File: config.mk
export PLATFORM = ihp-sg13g2
export DESIGN_NAME = id_ex_operand_stage
export DESIGN_NICKNAME = d
export VERILOG_FILES = /design/src/rtl/riscv_pkg.sv /design/src/rtl/id_ex_operand_stage_fwd_mux.sv /design/src/rtl/id_ex_operand_stage.sv
export SDC_FILE = /design/constraint.sdc
export NUM_CORES = 1
export LEC_CHECK = 0
export BUFFER_PORTS_ARGS = -buffer_cell sg13g2_buf_2
export CAP_MARGIN = 10
export CORE_ASPECT_RATIO = 1.2
export CORE_MARGIN = 25
export CORE_UTILIZATION = 48
export CTS_CLUSTER_SIZE = 5
export DETAILED_ROUTE_END_ITERATION = 6
export HOLD_SLACK_MARGIN = 0.15
export PLACE_DENSITY = 0.79
export SYNTH_ARGS = -nofsm -noshare
export SYNTH_HDL_FRONTEND = slang
export SYNTH_SLANG_ARGS = --single-unit
File: constraint.sdc
create_clock -name clk -period 1.35 [get_ports clk]
set_clock_uncertainty 0.15 [all_clocks]
set_input_delay 0.2025 -clock clk [delete_from_list [all_inputs] [get_ports clk]]
set_output_delay 0.2025 -clock clk [all_outputs]
set_load 0.005 [all_outputs]
File: src/rtl/riscv_pkg.sv
// Shared RV32 pipeline definitions: datapath widths, ALU function codes,
// operand-source selects, forwarding selects and the ID/EX register bundle.
package riscv_pkg;

  localparam int unsigned XLEN = 32;
  localparam int unsigned RA_W = 5;

  typedef enum logic [3:0] {
    ALU_ADD  = 4'b0000,
    ALU_SLL  = 4'b0001,
    ALU_SLT  = 4'b0010,
    ALU_SLTU = 4'b0011,
    ALU_XOR  = 4'b0100,
    ALU_SRL  = 4'b0101,
    ALU_OR   = 4'b0110,
    ALU_AND  = 4'b0111,
    ALU_SUB  = 4'b1000,
    ALU_LUI  = 4'b1001,
    ALU_SRA  = 4'b1101
  } alu_fun_t;

  typedef enum logic {SRCA_RS1, SRCA_PC} srca_sel_t;
  typedef enum logic {SRCB_RS2, SRCB_IMM} srcb_sel_t;
  typedef enum logic [1:0] {FWD_REG, FWD_EXMEM, FWD_MEMWB} fwd_sel_t;

  // Everything held in the ID/EX pipeline register. All-zero is the bubble.
  typedef struct packed {
    logic            valid;
    alu_fun_t        alu_fun;
    srca_sel_t       srca_sel;
    srcb_sel_t       srcb_sel;
    logic [XLEN-1:0] pc;
    logic [RA_W-1:0] rs1_addr;
    logic [RA_W-1:0] rs2_addr;
    logic [XLEN-1:0] rs1_data;
    logic [XLEN-1:0] rs2_data;
    logic [XLEN-1:0] imm;
    logic [RA_W-1:0] rd_addr;
    logic            reg_write;
    logic            mem_read;
  } ex_regs_t;

  // True when a writeback stage targets the given source register (x0 excluded).
  function automatic logic rd_hit(logic we, logic [RA_W-1:0] rd, logic [RA_W-1:0] rs);
    return we && (rd != '0) && (rd == rs);
  endfunction

endpackage

File: src/rtl/id_ex_operand_stage_fwd_mux.sv
// Operand bypass selector for one source register.
// Ports: rs_addr/rs_data (stored operand), exmem_*/memwb_* (bypass sources),
// sel (which source won), data (selected operand). EX/MEM beats MEM/WB.
module fwd_mux
  import riscv_pkg::*;
(
  input  logic [RA_W-1:0] rs_addr,
  input  logic [XLEN-1:0] rs_data,
  input  logic            exmem_reg_write,
  input  logic [RA_W-1:0] exmem_rd_addr,
  input  logic [XLEN-1:0] exmem_result,
  input  logic            memwb_reg_write,
  input  logic [RA_W-1:0] memwb_rd_addr,
  input  logic [XLEN-1:0] memwb_result,
  output fwd_sel_t        sel,
  output logic [XLEN-1:0] data
);

  always_comb begin
    sel  = FWD_REG;
    data = rs_data;
    if (rd_hit(exmem_reg_write, exmem_rd_addr, rs_addr)) begin
      sel  = FWD_EXMEM;
      data = exmem_result;
    end else if (rd_hit(memwb_reg_write, memwb_rd_addr, rs_addr)) begin
      sel  = FWD_MEMWB;
      data = memwb_result;
    end
  end

endmodule

File: src/rtl/id_ex_operand_stage.sv
// ID/EX pipeline register with operand forwarding in front of the ALU.
// Ports: clk/rst_n (sync active-low reset); id_* decoded instruction;
// stall/flush pipeline control; exmem_*/memwb_* bypass sources;
// ex_* registered fields and ALU operands; load_use_stall hazard request.
module id_ex_operand_stage
  import riscv_pkg::*;
#(
  parameter int unsigned XLEN = riscv_pkg::XLEN,
  parameter int unsigned RA_W = riscv_pkg::RA_W
) (
  input  logic            clk,
  input  logic            rst_n,
  input  logic            id_valid,
  input  logic [XLEN-1:0] id_pc,
  input  logic [RA_W-1:0] id_rs1_addr,
  input  logic [RA_W-1:0] id_rs2_addr,
  input  logic [XLEN-1:0] id_rs1_data,
  input  logic [XLEN-1:0] id_rs2_data,
  input  logic [XLEN-1:0] id_imm,
  input  logic [3:0]      id_alu_fun,
  input  logic            id_srca_sel,
  input  logic            id_srcb_sel,
  input  logic [RA_W-1:0] id_rd_addr,
  input  logic            id_reg_write,
  input  logic            id_mem_read,
  input  logic            stall,
  input  logic            flush,
  input  logic            exmem_reg_write,
  input  logic [RA_W-1:0] exmem_rd_addr,
  input  logic [XLEN-1:0] exmem_result,
  input  logic            memwb_reg_write,
  input  logic [RA_W-1:0] memwb_rd_addr,
  input  logic [XLEN-1:0] memwb_result,
  output logic            ex_valid,
  output logic [3:0]      ex_alu_fun,
  output logic [XLEN-1:0] ex_srca,
  output logic [XLEN-1:0] ex_srcb,
  output logic [XLEN-1:0] ex_store_data,
  output logic [XLEN-1:0] ex_pc,
  output logic [RA_W-1:0] ex_rd_addr,
  output logic            ex_reg_write,
  output logic            ex_mem_read,
  output logic            load_use_stall
);

  ex_regs_t ex_d, ex_q;

  always_comb begin
    ex_d = ex_q;
    if (flush) begin
      ex_d = '0;
    end else if (stall) begin
      // A producer may retire from MEM/WB while we hold; capture its result so
      // the held operand is still correct once the bypass is gone.
      if (ex_q.valid) begin
        if (rd_hit(memwb_reg_write, memwb_rd_addr, ex_q.rs1_addr)) begin
          ex_d.rs1_data = memwb_result;
        end
        if (rd_hit(memwb_reg_write, memwb_rd_addr, ex_q.rs2_addr)) begin
          ex_d.rs2_data = memwb_result;
        end
      end
    end else begin
      ex_d.valid     = id_valid;
      ex_d.alu_fun   = alu_fun_t'(id_alu_fun);
      ex_d.srca_sel  = srca_sel_t'(id_srca_sel);
      ex_d.srcb_sel  = srcb_sel_t'(id_srcb_sel);
      ex_d.pc        = id_pc;
      ex_d.rs1_addr  = id_rs1_addr;
      ex_d.rs2_addr  = id_rs2_addr;
      ex_d.rs1_data  = id_rs1_data;
      ex_d.rs2_data  = id_rs2_data;
      ex_d.imm       = id_imm;
      ex_d.rd_addr   = id_rd_addr;
      ex_d.reg_write = id_reg_write;
      ex_d.mem_read  = id_mem_read;
    end
  end

  always_ff @(posedge clk) begin
    if (!rst_n) begin
      ex_q <= '0;
    end else begin
      ex_q <= ex_d;
    end
  end

  fwd_sel_t        rs1_sel, rs2_sel;
  logic [XLEN-1:0] fwd_rs1, fwd_rs2;

  fwd_mux u_fwd_rs1 (
    .rs_addr         (ex_q.rs1_addr),
    .rs_data         (ex_q.rs1_data),
    .exmem_reg_write (exmem_reg_write),
    .exmem_rd_addr   (exmem_rd_addr),
    .exmem_result    (exmem_result),
    .memwb_reg_write (memwb_reg_write),
    .memwb_rd_addr   (memwb_rd_addr),
    .memwb_result    (memwb_result),
    .sel             (rs1_sel),
    .data            (fwd_rs1)
  );

  fwd_mux u_fwd_rs2 (
    .rs_addr         (ex_q.rs2_addr),
    .rs_data         (ex_q.rs2_data),
    .exmem_reg_write (exmem_reg_write),
    .exmem_rd_addr   (exmem_rd_addr),
    .exmem_result    (exmem_result),
    .memwb_reg_write (memwb_reg_write),
    .memwb_rd_addr   (memwb_rd_addr),
    .memwb_result    (memwb_result),
    .sel             (rs2_sel),
    .data            (fwd_rs2)
  );

  always_comb begin
    ex_valid      = ex_q.valid;
    ex_alu_fun    = ex_q.alu_fun;
    ex_pc         = ex_q.pc;
    ex_rd_addr    = ex_q.rd_addr;
    ex_reg_write  = ex_q.valid & ex_q.reg_write;
    ex_mem_read   = ex_q.valid & ex_q.mem_read;
    ex_srca       = (ex_q.srca_sel == SRCA_PC) ? ex_q.pc : fwd_rs1;
    ex_srcb       = (ex_q.srcb_sel == SRCB_IMM) ? ex_q.imm : fwd_rs2;
    ex_store_data = fwd_rs2;
    // Conservative: flags the hazard even if the ID instruction ignores the operand.
    load_use_stall = ex_q.valid & ex_q.mem_read & (ex_q.rd_addr != '0) & id_valid &
                     ((ex_q.rd_addr == id_rs1_addr) | (ex_q.rd_addr == id_rs2_addr));
  end

endmodule

# Yosys cells after proc, flatten, opt, wreduce, memory -nomap -nowiden
# Cells that the tools add are included.
[word_totals] latchBits=0 output_inout_bits=141 ram_bits=0 romBits=0 ff_bits=152 wordCells=45 mem_count=0 in_bits=232
[classes] multipliers=0 div_mod_pow=0 mux=8 bitwise_logic=7 n_lt_le_gt_ge=0 n_shift=0 n_eq_ne=7 add_sub_neg=0 n_reduce_logical=10
[ops] op="$mux W32" n=6
[ops] op="$mux W64" n=2
[ops] op="$eq A5 B5 Y1" n=6
[ops] op="$reduce_bool A5 Y1" n=3
[ops] op="$logic_and A1 B1 Y1" n=6
[ops] op="$and A1 B1 Y1" n=5
[ops] op="$ne A2 B1 Y1 const B" n=1
[ops] op="$reduce_or A2 Y1" n=1
[ops] op="$not A1 Y1" n=1
[ops] op="$or A1 B1 Y1" n=1

# Depth between registers and ports, before layout
# Gate-level depths: netlist (run 1).
[logic_depth] word_depth=6 mapped_depth=8 depth_no_buf=5

# Hierarchy
# Synthesis (run 1) repeated with hierarchy kept, for this count alone.
[unflattened] hier_cells=1058 area_unflattened_um2=17931.7
[modules_own_cells] module="id_ex_operand_stage" n_inst=1 cells_each=872 seq_area_each_um2=7446.3 area_per_inst_um2=14680.3
[modules_own_cells] module="fwd_mux" n_inst=2 cells_each=93 seq_area_each_um2=0.0 area_per_inst_um2=1625.7

# Worst setup path after synthesis (run 1)
# No wires, ideal clock.
[synth_timing] path_type="flip-flop to output port" from="register ex_q[109] in the netlist's numbering" to="output port ex_srca[10]" path_buffers=1 stages_incl_launch_ff=7 arrival_ns=1.176 slack_ns=-0.178 t_required_ns=0.998 cell_sequence="dfrbpq_1 > xnor2_1 > nand3_1 > nor4_2 > buf_2 > mux2_1 > a221oi_1"
[synth_between] elab_chain_len=5 elab_cells_between_ends=7 classes_between="2 x eq/ne; 3 x mux; 2 x reduce/logical"
[synth_rtl] item="start: declaration" line="id_ex_operand_stage.sv:46" source="ex_regs_t ex_d, ex_q;"
[synth_rtl] item="start signal: assignment" line="id_ex_operand_stage.sv:82" source="ex_q <= '0;"
[synth_rtl] item="start signal: assignment" line="id_ex_operand_stage.sv:84" source="ex_q <= ex_d;"
[synth_rtl] item="$eq A5 B5 Y1" line="riscv_pkg.sv:45" source="return we && (rd != '0) && (rd == rs);"
[synth_rtl] item="$logic_and A1 B1 Y1" line="riscv_pkg.sv:45"
[synth_rtl] item="$mux W32"
[synth_rtl] item="$mux W32 (*)" line="id_ex_operand_stage_fwd_mux.sv:22" source="if (rd_hit(exmem_reg_write, exmem_rd_addr, rs_addr)) begin"
[synth_rtl] item="$mux W32 (*)" line="id_ex_operand_stage.sv:124" source="ex_srca = (ex_q.srca_sel == SRCA_PC) ? ex_q.pc : fwd_rs1;"
[synth_rtl] item="end: declaration" line="id_ex_operand_stage.sv:36" source="output logic [XLEN-1:0] ex_srca,"
# Mark *: on every way between the ends. The rest lies on a longest branch, timed or not.

# Worst setup path in the final report (run 1)
[layout_timing] from="register ex_q[110] in the netlist's numbering" to="output port ex_srca[15]"
# Same word-level chain as after synthesis.

==> results of run 1 <==
[power by group through the flow]
stage / sequential, mW / combinational (mW) / clock (mW)
after floorplan: 6.38 / 0.612 / 0
after CTS: 6.36 / 1.91 / 5.21
final: 6.37 / 2.16 / 5.36
after detailed placement: 6.40 / 1.40 / 0
after global routing: 6.38 / 2.26 / 5.55
after global placement: 6.40 / 1.36 / 0
[kinds of logic (layout without fill, tap and decap cells)]
logic type                count (synthesis)  in the layout  synth area share
and+or+nand+nor                         435            435             0.209
AOI/OAI and AO/OA                       319            319             0.181
buffers and inverters                   304           1154             0.112
DFF                                     152            152             0.414
muxes                                    60             60            0.0605
xor gates and xnor gates                 29             29            0.0234
other                                     1            152          0.000403
[state kept, by name (all words and copies together) (netlist names)]
register,flops
ex_rd_addr,5
ex_valid,1
ex_q,110
ex_pc,32
ex_alu_fun,4
[how the worst max path moves through the flow]
stage	cells after the start	start	end	slack (ns)
2_1_floorplan	6	memwb_rd_addr[0]	ex_srca[10]	-0.11
4_1_cts	9	ex_q[103]	ex_srcb[12]	-0.75
6_report	9	ex_q[110]	ex_srca[15]	-0.84
3_3_place_gp	11	memwb_rd_addr[0]	ex_srcb[14]	-0.44
5_1_grt	9	ex_q[109]	ex_srca[15]	-0.93
3_5_place_dp	12	exmem_rd_addr[3]	ex_store_data[28]	-1.03
[layer usage]
metal	global-route usage	share of wire	vias to the layer above
Metal5	0	0.0039	-
Metal4	0.0461	0.17	46
Metal3	0.231	0.37	1665
Metal2	0.457	0.45	7273
Metal1	-	-	6349
[critical path, cell delays in order (launching register included)]
cell and delay, ns:
dfrbpq_2 0.22, xnor2_1 0.15, nand2_1 0.10, nor4_2 0.16, buf_8 0.13, buf_16 0.09, buf_16 0.08, mux2_1 0.18
a221oi_1 0.22, buf_2 0.14
[layout make-up]
class                      count  area, um^2  area share
sequential                   152        7470       0.232
timing repair buffer         947       12200       0.379
inverter                     147         800      0.0248
tie                          152        1100      0.0342
multi-input combinational    843        9070       0.282
clock buffer                  52        1530      0.0474
clock inverter                 8        43.5     0.00135
[layout by cell type, fill, tap and decap left out, types with 60 or more instances in the layout]
| master | Yosys | final |
|---|---|---|
| buf_2 | 27 | 433 |
| dlygate4sd3_1 | 0 | 251 |
| nand2_1 | 198 | 197 |
| buf_1 | 125 | 156 |
| inv_1 | 147 | 155 |
| tiehi | 1 | 152 |
| a21oi_1 | 188 | 146 |
| dfrbpq_1 | 152 | 138 |
| buf_8 | 0 | 99 |
| nor3_1 | 130 | 91 |
| a221oi_1 | 66 | 66 |
| o21ai_1 | 65 | 65 |
| mux2_1 | 60 | 60 |
[repair_timing]
item	in CTS	in global routing
setup buffers	21	35
endpoints found under the hold margin	152	0
gates resized for setup	118	96
setup endpoints to repair	162	216
gates cloned	0	0
hold buffers	252	0
pin swaps	94	48
==> reports/results.md, run 1 <==
## Yosys
- netlist area before placement: 18000 um^2
- syn_area_per_cell: 13.9 um^2
- Synth cell types: 26
- Yosys warnings: 1
- share of synthesized area occupied by flip-flops and latches: 0.414
- Synth top cells by count: nand2_1 (198), a21oi_1 (188), dfrbpq_1 (152), inv_1 (147), nor3_1 (130)
- Most used DFF post-synth: dfrbpq_1
- register bit total from synthesis: 152
- most common cell in the netlist: nand2_1
- post-synthesis cell count: 1300
- top cell type by total area after synthesis: dfrbpq_1
- Synth top area share: 0.414
- ranking of synthesized cells by area: dfrbpq_1 (41%), a21oi_1 (9.5%), nand2_1 (8.0%), nor3_1 (6.5%), mux2_1 (6.0%)

## Floorplan
- IO Count: 373
- DIE WIDTH: 227 um
- die span in y: 262 um
- Floorplan Core Area: 36600 um^2
- initial core utilization: 0.492
- row cnt: 55
- count of inserted tapcells: 0
- area of the die: 59500 um^2

## Power
- Worst VDD drop: 11.0 mV
- part of the power in combinational logic: 0.155
- PnR Total Power: 13.9 mW
- Power Internal: 11.0 mW
- sequential group share of total power: 0.459
- P_sw: 2.91 mW
- switching fraction of total power: 0.209
- ratio of total power to cell area: 431 nW/um^2
- Leakage Power: 691 nW
- clock power share: 0.386

## GRT
- vias in the first global route: 14.1k
- largest net degree at the start of global routing: 17
- first-pass GRT wire length: 116 mm
- aggregate global routing overflow: 0
- number of antenna violations at the first check in global routing: 0
- GRT Util Overall: 0.176

## Cells and area
- number of antenna diodes: 0
- Core Util, Final: 0.880
- number of cells in the finished layout apart from fillers: 2301
- fillers: 956
- area growth from synthesis to layout: 78.9%
- final net count: 2524
- final non-filler cell area: 32200 um^2
- fraction of final layout cells sized beyond drive strength 1: 0.303

## Hold path
- Min-Delay Path Class: flop to flop
- worst hold start: ex_q[25]
- number of instances on the worst hold path: 2
- endpoint with the worst hold slack: ex_q[25]

## Route
- amount of wire on Metal3 after detailed routing: 32.0 mm
- aggregate routed wire length: 85.7 mm
- Routed Metal2 length: 38.9 mm
- via density per instance: 6.66
- final routed DRC violation total: 0
- 1st-pass router iterations: 5
- total via count in the routed design: 15.3k
- remaining antenna violation count after routing: 0
- final routed wire length divided by cell count: 37.3 um
- length of routed Metal4 wiring: 14.5 mm
- Iteration-0 DRC Markers: 1937

## Timing
- sum of negative setup slack: -102.28 ns
- Fin. Hold Viols: 0
- Final Setup Violations: 161
- f_max: 0.456 GHz
- worst hold margin: 0.158 ns
- Max-Slew Margin vs Limit: 0.903
- final clock period utilization by the worst path: 1.62
- number of pins with negative max-slew slack in the final report: 0
- min Tclk post-route: 2.19 ns
- max-fanout violation count: 1
- setup repair after global routing missed its margin: true
- PnR worst setup slack: -0.843 ns
- measured slew at the worst slew-check pin: 0.243 ns

## Clock tree
- post-CTS clock slew at the launch and capture registers of the worst setup and hold paths: 0.03 ns
- CTS buffer count: 49
- latest clock arrival within the worst-skew pair: 0.38 ns
- Root Driver: buf_8
- count of H-tree levels built during CTS: 5
- sink count of the clock tree: 152
- CTS tree: built
- buffer levels on the longest clock path: 3

## Placed design
- post-detailed-placement cell area: 24500 um^2
- worst setup slack after placement: -1.03 ns
- DPL Wire Length: 50.8 mm
- cell count after placement: 1946
- count of port buffers added during placement: 372
- routability congestion estimate: 0.614

## Setup path
- startpoint-to-endpoint class of the critical path: flop to output pin
- arrival time reported for the critical path endpoint: 1.84 ns
- type of destination of the critical path: output pin
- kind of launch point of the worst setup path: flop
- FF-to-FF path depth: 18
- maximum fanout along the worst path: 8
- Worst R2R Start: ex_q[108]
- R2R setup slack: -0.65 ns
- worst path required time: 1.00 ns
- capturing point of the worst reg2reg path: ex_q[99]

## Flow run
- max-cap violation count: 0

## Status
- status: complete, but fails checks
- violated checks: max-fanout violations, negative setup slack

(Power assumes the default switching activity.)
==> run 2, diff against run 1 <==
--- a/config.mk
+++ b/config.mk
@@ -7,12 +7,11 @@
 export LEC_CHECK = 0
 export BUFFER_PORTS_ARGS = -buffer_cell sg13g2_buf_2
 export CAP_MARGIN = 10
-export CORE_ASPECT_RATIO = 1.2
 export CORE_MARGIN = 25
 export CORE_UTILIZATION = 48
 export CTS_CLUSTER_SIZE = 5
 export DETAILED_ROUTE_END_ITERATION = 6
-export HOLD_SLACK_MARGIN = 0.15
+export HOLD_SLACK_MARGIN = 0.03
 export PLACE_DENSITY = 0.79
 export SYNTH_ARGS = -nofsm -noshare
 export SYNTH_HDL_FRONTEND = slang
==> run 2 against run 1 <==
Compared with the run above: the run still ends with max-fanout violations, negative setup slack unresolved; final area is 1.3% lower; setup slack worse by 0.040 ns; largest cell class unchanged; register-to-register slack better by 0.11 ns.
==> reports/results.md, run 2 (synthesis gave the netlist of run 1 again) <==
## Timing
- setup repair after global routing missed its margin: true, unchanged
- number of pins with negative max-slew slack in the final report: 0, unchanged
- PnR worst setup slack: -0.883 ns, was -0.843 ns
- sum of negative setup slack: -91.85 ns, was -102.28 ns
- min Tclk post-route: 2.23 ns, was 2.19 ns
- final clock period utilization by the worst path: 1.65, was 1.62
- max-fanout violation count: 1, unchanged
- Max-Slew Margin vs Limit: 0.900, was 0.903
- Fin. Hold Viols: 0, unchanged
- measured slew at the worst slew-check pin: 0.250 ns, was 0.243 ns
- Final Setup Violations: 161, unchanged
- f_max: 0.448 GHz, was 0.456 GHz

## Setup path
- maximum fanout along the worst path: 8, unchanged
- slowest stage delay, CP: 0.20 ns, was 0.22 ns
- worst path required time: 1.00 ns, about the same
- Crit-path slowest cell: dfrbpq_2, unchanged
- arrival time reported for the critical path endpoint: 1.88 ns, was 1.84 ns
- startpoint-to-endpoint class of the critical path: flop to output pin, unchanged
- series of cell instances along the critical path: or2_1, a221oi_1, buf_2, nand2_2, buf_1, buf_8, buf_8, mux2_1, a221oi_1, buf_2, was xnor2_1, nand2_1, nor4_2, buf_8, buf_16, buf_16, mux2_1, a221oi_1, buf_2
- kind of launch point of the worst setup path: flop, unchanged
- type of destination of the critical path: output pin, unchanged

## Cells and area
- most frequent cells in the layout: buf_2 (411), nand2_1 (196), dlygate4sd3_1 (194), inv_1 (155), was buf_2 (433), dlygate4sd3_1 (251), nand2_1 (197), buf_1 (156), inv_1 (155)
- fillers: 999, was 956
- number of flip-flops under the largest register name: 110, unchanged
- final net count: 2448, was 2524
- number of antenna diodes: 0, unchanged
- fraction of final layout cells sized beyond drive strength 1: 0.339, was 0.303
- Core Util, Final: 0.872, was 0.880
- most frequent standard cell in the layout excluding fill and tap cells: buf_2, unchanged
- area taken by multi-input logic gates: 9480 um^2, was 9070 um^2
- area growth from synthesis to layout: 76.7%, was 78.9%
- flip-flop and latch area: 7470 um^2, about the same
- largest register by flop count: ex_q, unchanged
- number of cells in the finished layout apart from fillers: 2224, was 2301

## Hold path
- Min-Delay Path Class: primary input to flop, was flop to flop

## Route
- 1st-pass router iterations: 5, unchanged
- Iteration-0 DRC Markers: 2181, was 1937
- via density per instance: 6.74, was 6.66
- remaining antenna violation count after routing: 0, unchanged
- final routed wire length divided by cell count: 38.6 um, was 37.3 um
- total via count in the routed design: 15.0k, was 15.3k
- final routed DRC violation total: 0, unchanged
- aggregate routed wire length: 85.8 mm, was 85.7 mm

## Status
- status: complete, but fails checks, unchanged
- violated checks: max-fanout violations, negative setup slack, unchanged

## Floorplan
- Floorplan Core Area: 36500 um^2, was 36600 um^2
- die span in y: 244 um, was 262 um
- initial core utilization: 0.494, was 0.492
- row cnt: 50, was 55
- count of inserted tapcells: 0, unchanged
- DIE WIDTH: 244 um, was 227 um
- IO Count: 373, unchanged
- area of the die: 59400 um^2, was 59500 um^2

## GRT
- first-pass GRT wire length: 111 mm, was 116 mm
- number of antenna violations at the first check in global routing: 0, unchanged
- aggregate global routing overflow: 0, unchanged
- GRT Util Overall: 0.170, was 0.176
- largest net degree at the start of global routing: 17, unchanged
- vias in the first global route: 13.3k, was 14.1k

## Clock tree
- Root Driver: buf_8, unchanged
- count of H-tree levels built during CTS: 5, unchanged
- sink count of the clock tree: 152, unchanged
- CTS tree: built, unchanged
- buffer levels on the longest clock path: 3, unchanged
- CTS buffer count: 49, unchanged
- latest clock arrival within the worst-skew pair: 0.38 ns, about the same
- post-CTS clock slew at the launch and capture registers of the worst setup and hold paths: 0.03 ns, about the same

## Placed design
- cell count after placement: 1920, was 1946
- DPL Wire Length: 50.6 mm, was 50.8 mm
- routability congestion estimate: 0.644, was 0.614
- count of port buffers added during placement: 372, unchanged

## Power
- Worst VDD drop: 9.36 mV, was 11.0 mV
- ratio of total power to cell area: 434 nW/um^2, was 431 nW/um^2
- Leakage Power: 686 nW, was 691 nW

## Flow run
- max-cap violation count: 0, unchanged

run 2: cell count changes in the layout (fill, tap and decap cells not counted), moves of 12 or more:
| cell | delta |
|---|---|
| buf_8 | -12 |
| nor3_2 | +18 |
| nor3_1 | -18 |
| buf_16 | +12 |
| a21oi_1 | -45 |
| dlygate4sd3_1 | -57 |
| buf_2 | -22 |
| a21oi_2 | +45 |
run 2: worst max-delay path: cells and delay by family (launching register included):
kind	cells	cell delay, ns
buffers and inverters	5	0.58
AOI/OAI and AO/OA	2	0.37
DFF	1	0.20
and+or+nand+nor	2	0.19
muxes	1	0.15
run 2: report_power, final:
part           internal, mW  switching (mW)
combinational          1.05            1.03
clock                  3.55            1.81
sequential             6.29          0.0797
run 2: metal layers:
layer   routed length (um)  part of all wire  GRT usage  vias up
Metal3               32600              0.38      0.232     1647
Metal2               38800              0.45      0.437     7105
Metal5                 305            0.0036          0        -
Metal1                   -                 -          -     6201
Metal4               14100              0.16     0.0363       44
run 2: repair_timing:
item	in CTS	in global routing
pin swaps	115	61
hold buffers	194	0
setup buffers	33	27
endpoints found under the setup margin	161	162
endpoints found under the hold margin	152	0
resized for setup	191	128
run 2: final timing paths:
path	end	depth (start not counted)	start	slack, ns
worst max-delay path	ex_srcb[18]	10	ex_q[103]	-0.88
worst min register to register	ex_q[24]	2	ex_q[24]	0.15
worst max register to register	ex_q[68]	12	ex_q[103]	-0.54
worst min-delay path	ex_q[86]	4	memwb_result[15]	0.06
run 2: final cells by class:
class	instances	area share
tie	152	0.0347
clock inverter	8	0.00137
multi-input combinational	843	0.298
timing repair buffer	871	0.358
clock buffer	51	0.0477
sequential	152	0.235
inverter	147	0.0252
run 2: per-stage QoR:
stage               cell area, um^2  power (mW)  setup WS [ns]  hold slack (ns)
floorplan                     19400        6.99         -0.109            0.120
global placement              24000        7.73         -0.437            0.130
detailed placement            24000        7.76         -0.553            0.133
CTS                           30500        13.4         -0.711           0.0318
global route                  31800        14.1          -1.02           0.0401
finish                        31800        13.8         -0.883           0.0624
==> run 3, diff against run 2 <==
--- a/config.mk
+++ b/config.mk
@@ -12,7 +12,7 @@
 export CTS_CLUSTER_SIZE = 5
 export DETAILED_ROUTE_END_ITERATION = 6
 export HOLD_SLACK_MARGIN = 0.03
-export PLACE_DENSITY = 0.79
+export PLACE_DENSITY = 0.82
 export SYNTH_ARGS = -nofsm -noshare
 export SYNTH_HDL_FRONTEND = slang
 export SYNTH_SLANG_ARGS = --single-unit
==> run 3 against run 2 <==
Compared with the run above: the flow still finishes with violations (max-fanout violations, negative setup slack); final cell count is 0.40% higher; combinational power hardly changed; die area stayed put; sequential power hardly changed; sequential share of layout area is 0.066 points higher; total power hardly changed; first-iteration DRC count is 8.4% lower; non-clock buffer count is 9 higher; routed wire length is 0.37% lower; critical path depth stayed put; count of clock-buffer cells in the layout stayed put.
==> reports/results.md, run 3 (synthesis gave the netlist of run 1 again) <==
## Timing
- Max-Slew Margin vs Limit: 0.886, was 0.900
- Fin. Hold Viols: 0, unchanged
- measured slew at the worst slew-check pin: 0.285 ns, was 0.250 ns
- min Tclk post-route: 2.25 ns, was 2.23 ns
- sum of negative setup slack: -92.93 ns, was -91.85 ns
- number of pins with negative max-slew slack in the final report: 0, unchanged
- max-fanout violation count: 1, unchanged
- setup repair after global routing missed its margin: true, unchanged
- Final Setup Violations: 161, unchanged
- f_max: 0.445 GHz, was 0.448 GHz
- final clock period utilization by the worst path: 1.67, was 1.65
- PnR worst setup slack: -0.899 ns, was -0.883 ns

## Cells and area
- area growth from synthesis to layout: 76.2%, was 76.7%
- final net count: 2457, was 2448
- largest register by flop count: ex_q, unchanged
- most frequent standard cell in the layout excluding fill and tap cells: buf_2, unchanged
- fraction of final layout cells sized beyond drive strength 1: 0.353, was 0.339
- number of flip-flops under the largest register name: 110, unchanged
- number of cells in the finished layout apart from fillers: 2233, was 2224
- most frequent cells in the layout: buf_2 (440), nand2_1 (196), dlygate4sd3_1 (190), inv_1 (155), tiehi (152), was buf_2 (411), nand2_1 (196), dlygate4sd3_1 (194), inv_1 (155)
- number of antenna diodes: 0, unchanged
- fillers: 950, was 999

## Setup path
- kind of launch point of the worst setup path: flop, unchanged
- type of destination of the critical path: output pin, unchanged
- arrival time reported for the critical path endpoint: 1.90 ns, was 1.88 ns
- Crit-path slowest cell: or4_1, was dfrbpq_2
- Buf+Inv Stages, Crit Path: 5, unchanged
- worst path required time: 1.00 ns, about the same
- top cell family by delay on the critical path: buffers and inverters, unchanged
- R2R setup slack: -0.47 ns, was -0.54 ns
- slowest stage delay, CP: 0.24 ns, was 0.20 ns
- critical path startpoint: ex_q[103], unchanged
- dominant cell type by count on the critical path: buf_8
- startpoint-to-endpoint class of the critical path: flop to output pin, unchanged
- Worst R2R Start: ex_q[103], unchanged
- series of cell instances along the critical path: buf_8, xnor2_1, nand3_1, or4_1, buf_8, nor2b_2, buf_8, buf_8, a221oi_1, buf_2, was or2_1, a221oi_1, buf_2, nand2_2, buf_1, buf_8, buf_8, mux2_1, a221oi_1, buf_2
- FF-to-FF path depth: 10, was 12
- maximum fanout along the worst path: 4, was 8
- capturing point of the worst reg2reg path: ex_q[51], was ex_q[68]

## Floorplan
- DIE WIDTH: 244 um, unchanged
- initial core utilization: 0.494, unchanged
- die span in y: 244 um, unchanged
- count of inserted tapcells: 0, unchanged
- row cnt: 50, unchanged
- area of the die: 59400 um^2, unchanged
- IO Count: 373, unchanged
- Floorplan Core Area: 36500 um^2, unchanged

## Route
- via density per instance: 6.72, was 6.74
- Iteration-0 DRC Markers: 1998, was 2181
- amount of wire on Metal3 after detailed routing: 33.3 mm, was 32.6 mm
- length of routed Metal4 wiring: 14.0 mm, was 14.1 mm
- final routed DRC violation total: 0, unchanged
- Routed Metal2 length: 38.0 mm, was 38.8 mm
- aggregate routed wire length: 85.5 mm, was 85.8 mm
- total via count in the routed design: 15.0k, about the same
- remaining antenna violation count after routing: 0, unchanged
- final routed wire length divided by cell count: 38.3 um, was 38.6 um
- 1st-pass router iterations: 5, unchanged

## Clock tree
- post-CTS clock slew at the launch and capture registers of the worst setup and hold paths: 0.03 ns, about the same
- latest clock arrival within the worst-skew pair: 0.38 ns, about the same
- CTS tree: built, unchanged
- Root Driver: buf_8, unchanged
- CTS buffer count: 49, unchanged
- buffer levels on the longest clock path: 3, unchanged
- sink count of the clock tree: 152, unchanged
- count of H-tree levels built during CTS: 5, unchanged

## Placed design
- DPL Wire Length: 50.8 mm, was 50.6 mm
- count of port buffers added during placement: 372, unchanged
- routability congestion estimate: 0.637, was 0.644
- cell count after placement: 1927, was 1920

## Hold path
- endpoint with the worst hold slack: ex_pc[7], was ex_q[86]
- number of instances on the worst hold path: 4, unchanged
- worst hold start: rst_n, was memwb_result[15]
- Min-Delay Path Class: primary input to flop, unchanged

## Power
- PnR Total Power: 13.8 mW, about the same
- clock power share: 0.388, about the same
- sequential group share of total power: 0.461, about the same
- Leakage Power: 704 nW, was 686 nW
- P_sw: 2.92 mW, was 2.93 mW
- Power Internal: 10.9 mW, about the same
- switching fraction of total power: 0.211, was 0.212
- Worst VDD drop: 8.69 mV, was 9.36 mV
- part of the power in combinational logic: 0.151, about the same
- ratio of total power to cell area: 435 nW/um^2, was 434 nW/um^2

## Status
- status: complete, but fails checks, unchanged
- violated checks: max-fanout violations, negative setup slack, unchanged

## GRT
- vias in the first global route: 13.8k, was 13.3k
- largest net degree at the start of global routing: 17, unchanged
- number of antenna violations at the first check in global routing: 0, unchanged
- aggregate global routing overflow: 0, unchanged
- GRT Util Overall: 0.175, was 0.170
- first-pass GRT wire length: 115 mm, was 111 mm

## Flow run
- max-cap violation count: 0, unchanged

==> run 3: through the flow <==
stage,util,area (um^2),setup WS (ns),hold WS (ns)
after CTS,0.846,30900,-0.770,0.0324
after floorplan,-,19400,-0.109,0.120
final,0.870,31700,-0.899,0.0881
after detailed placement,0.664,24200,-0.472,0.136
after global placement,0.663,24200,-0.428,0.129
after global routing,0.870,31700,-0.935,0.0866
==> run 3: worst max path at each step <==
| stage | end | slack, ns | depth (start not counted) |
|---|---|---|---|
| after CTS | ex_srca[16] | -0.77 | 9 |
| after detailed placement | ex_srca[14] | -0.47 | 10 |
| after global placement | ex_srca[12] | -0.43 | 10 |
| final | ex_srcb[3] | -0.90 | 10 |
| after floorplan | ex_srca[10] | -0.11 | 6 |
| after global routing | ex_srca[4] | -0.94 | 9 |
==> run 3: layout make-up <==
type                            instances  area [um^2]  area share
Timing Repair Buffer                  880        11300       0.356
Multi-Input combinational cell        843         9510       0.300
Sequential cell                       152         7470       0.236
Clock buffer                           51         1520      0.0479
Tie cell                              152         1100      0.0348
Inverter                              147          800      0.0252
Clock inverter                          8         43.5     0.00137
==> run 3: tightest hold or removal path, cell delays in order <==
cell and delay, ns:
buf_2 0.06, nand2b_1 0.08, buf_1 0.18, a21oi_1 0.05
==> run 3: metal layers <==
metal | global-route usage | share of wire | vias up
Metal5 | 0 | 0.0021 | -
Metal4 | 0.0420 | 0.16 | 29
Metal3 | 0.241 | 0.39 | 1679
Metal2 | 0.441 | 0.44 | 7083
Metal1 | - | - | 6221
==> run 3: timing repair <==
action                                  4_1_cts  5_1_grt
pin swaps                                   152       62
setup buffers                                43       24
hold endpoints to repair                    152        0
endpoints found under the setup margin      162      162
gates resized for setup                     205      122
hold buffers                                190        0
==> run 3: power groups by stage <==
stage | Sequential (mW) | Clock [mW] | Combinational, mW
floorplan | 6.38 | 0 | 0.612
global placement | 6.39 | 0 | 1.34
detailed placement | 6.40 | 0 | 1.37
CTS | 6.36 | 5.21 | 1.83
global route | 6.38 | 5.55 | 2.19
finish | 6.37 | 5.36 | 2.08
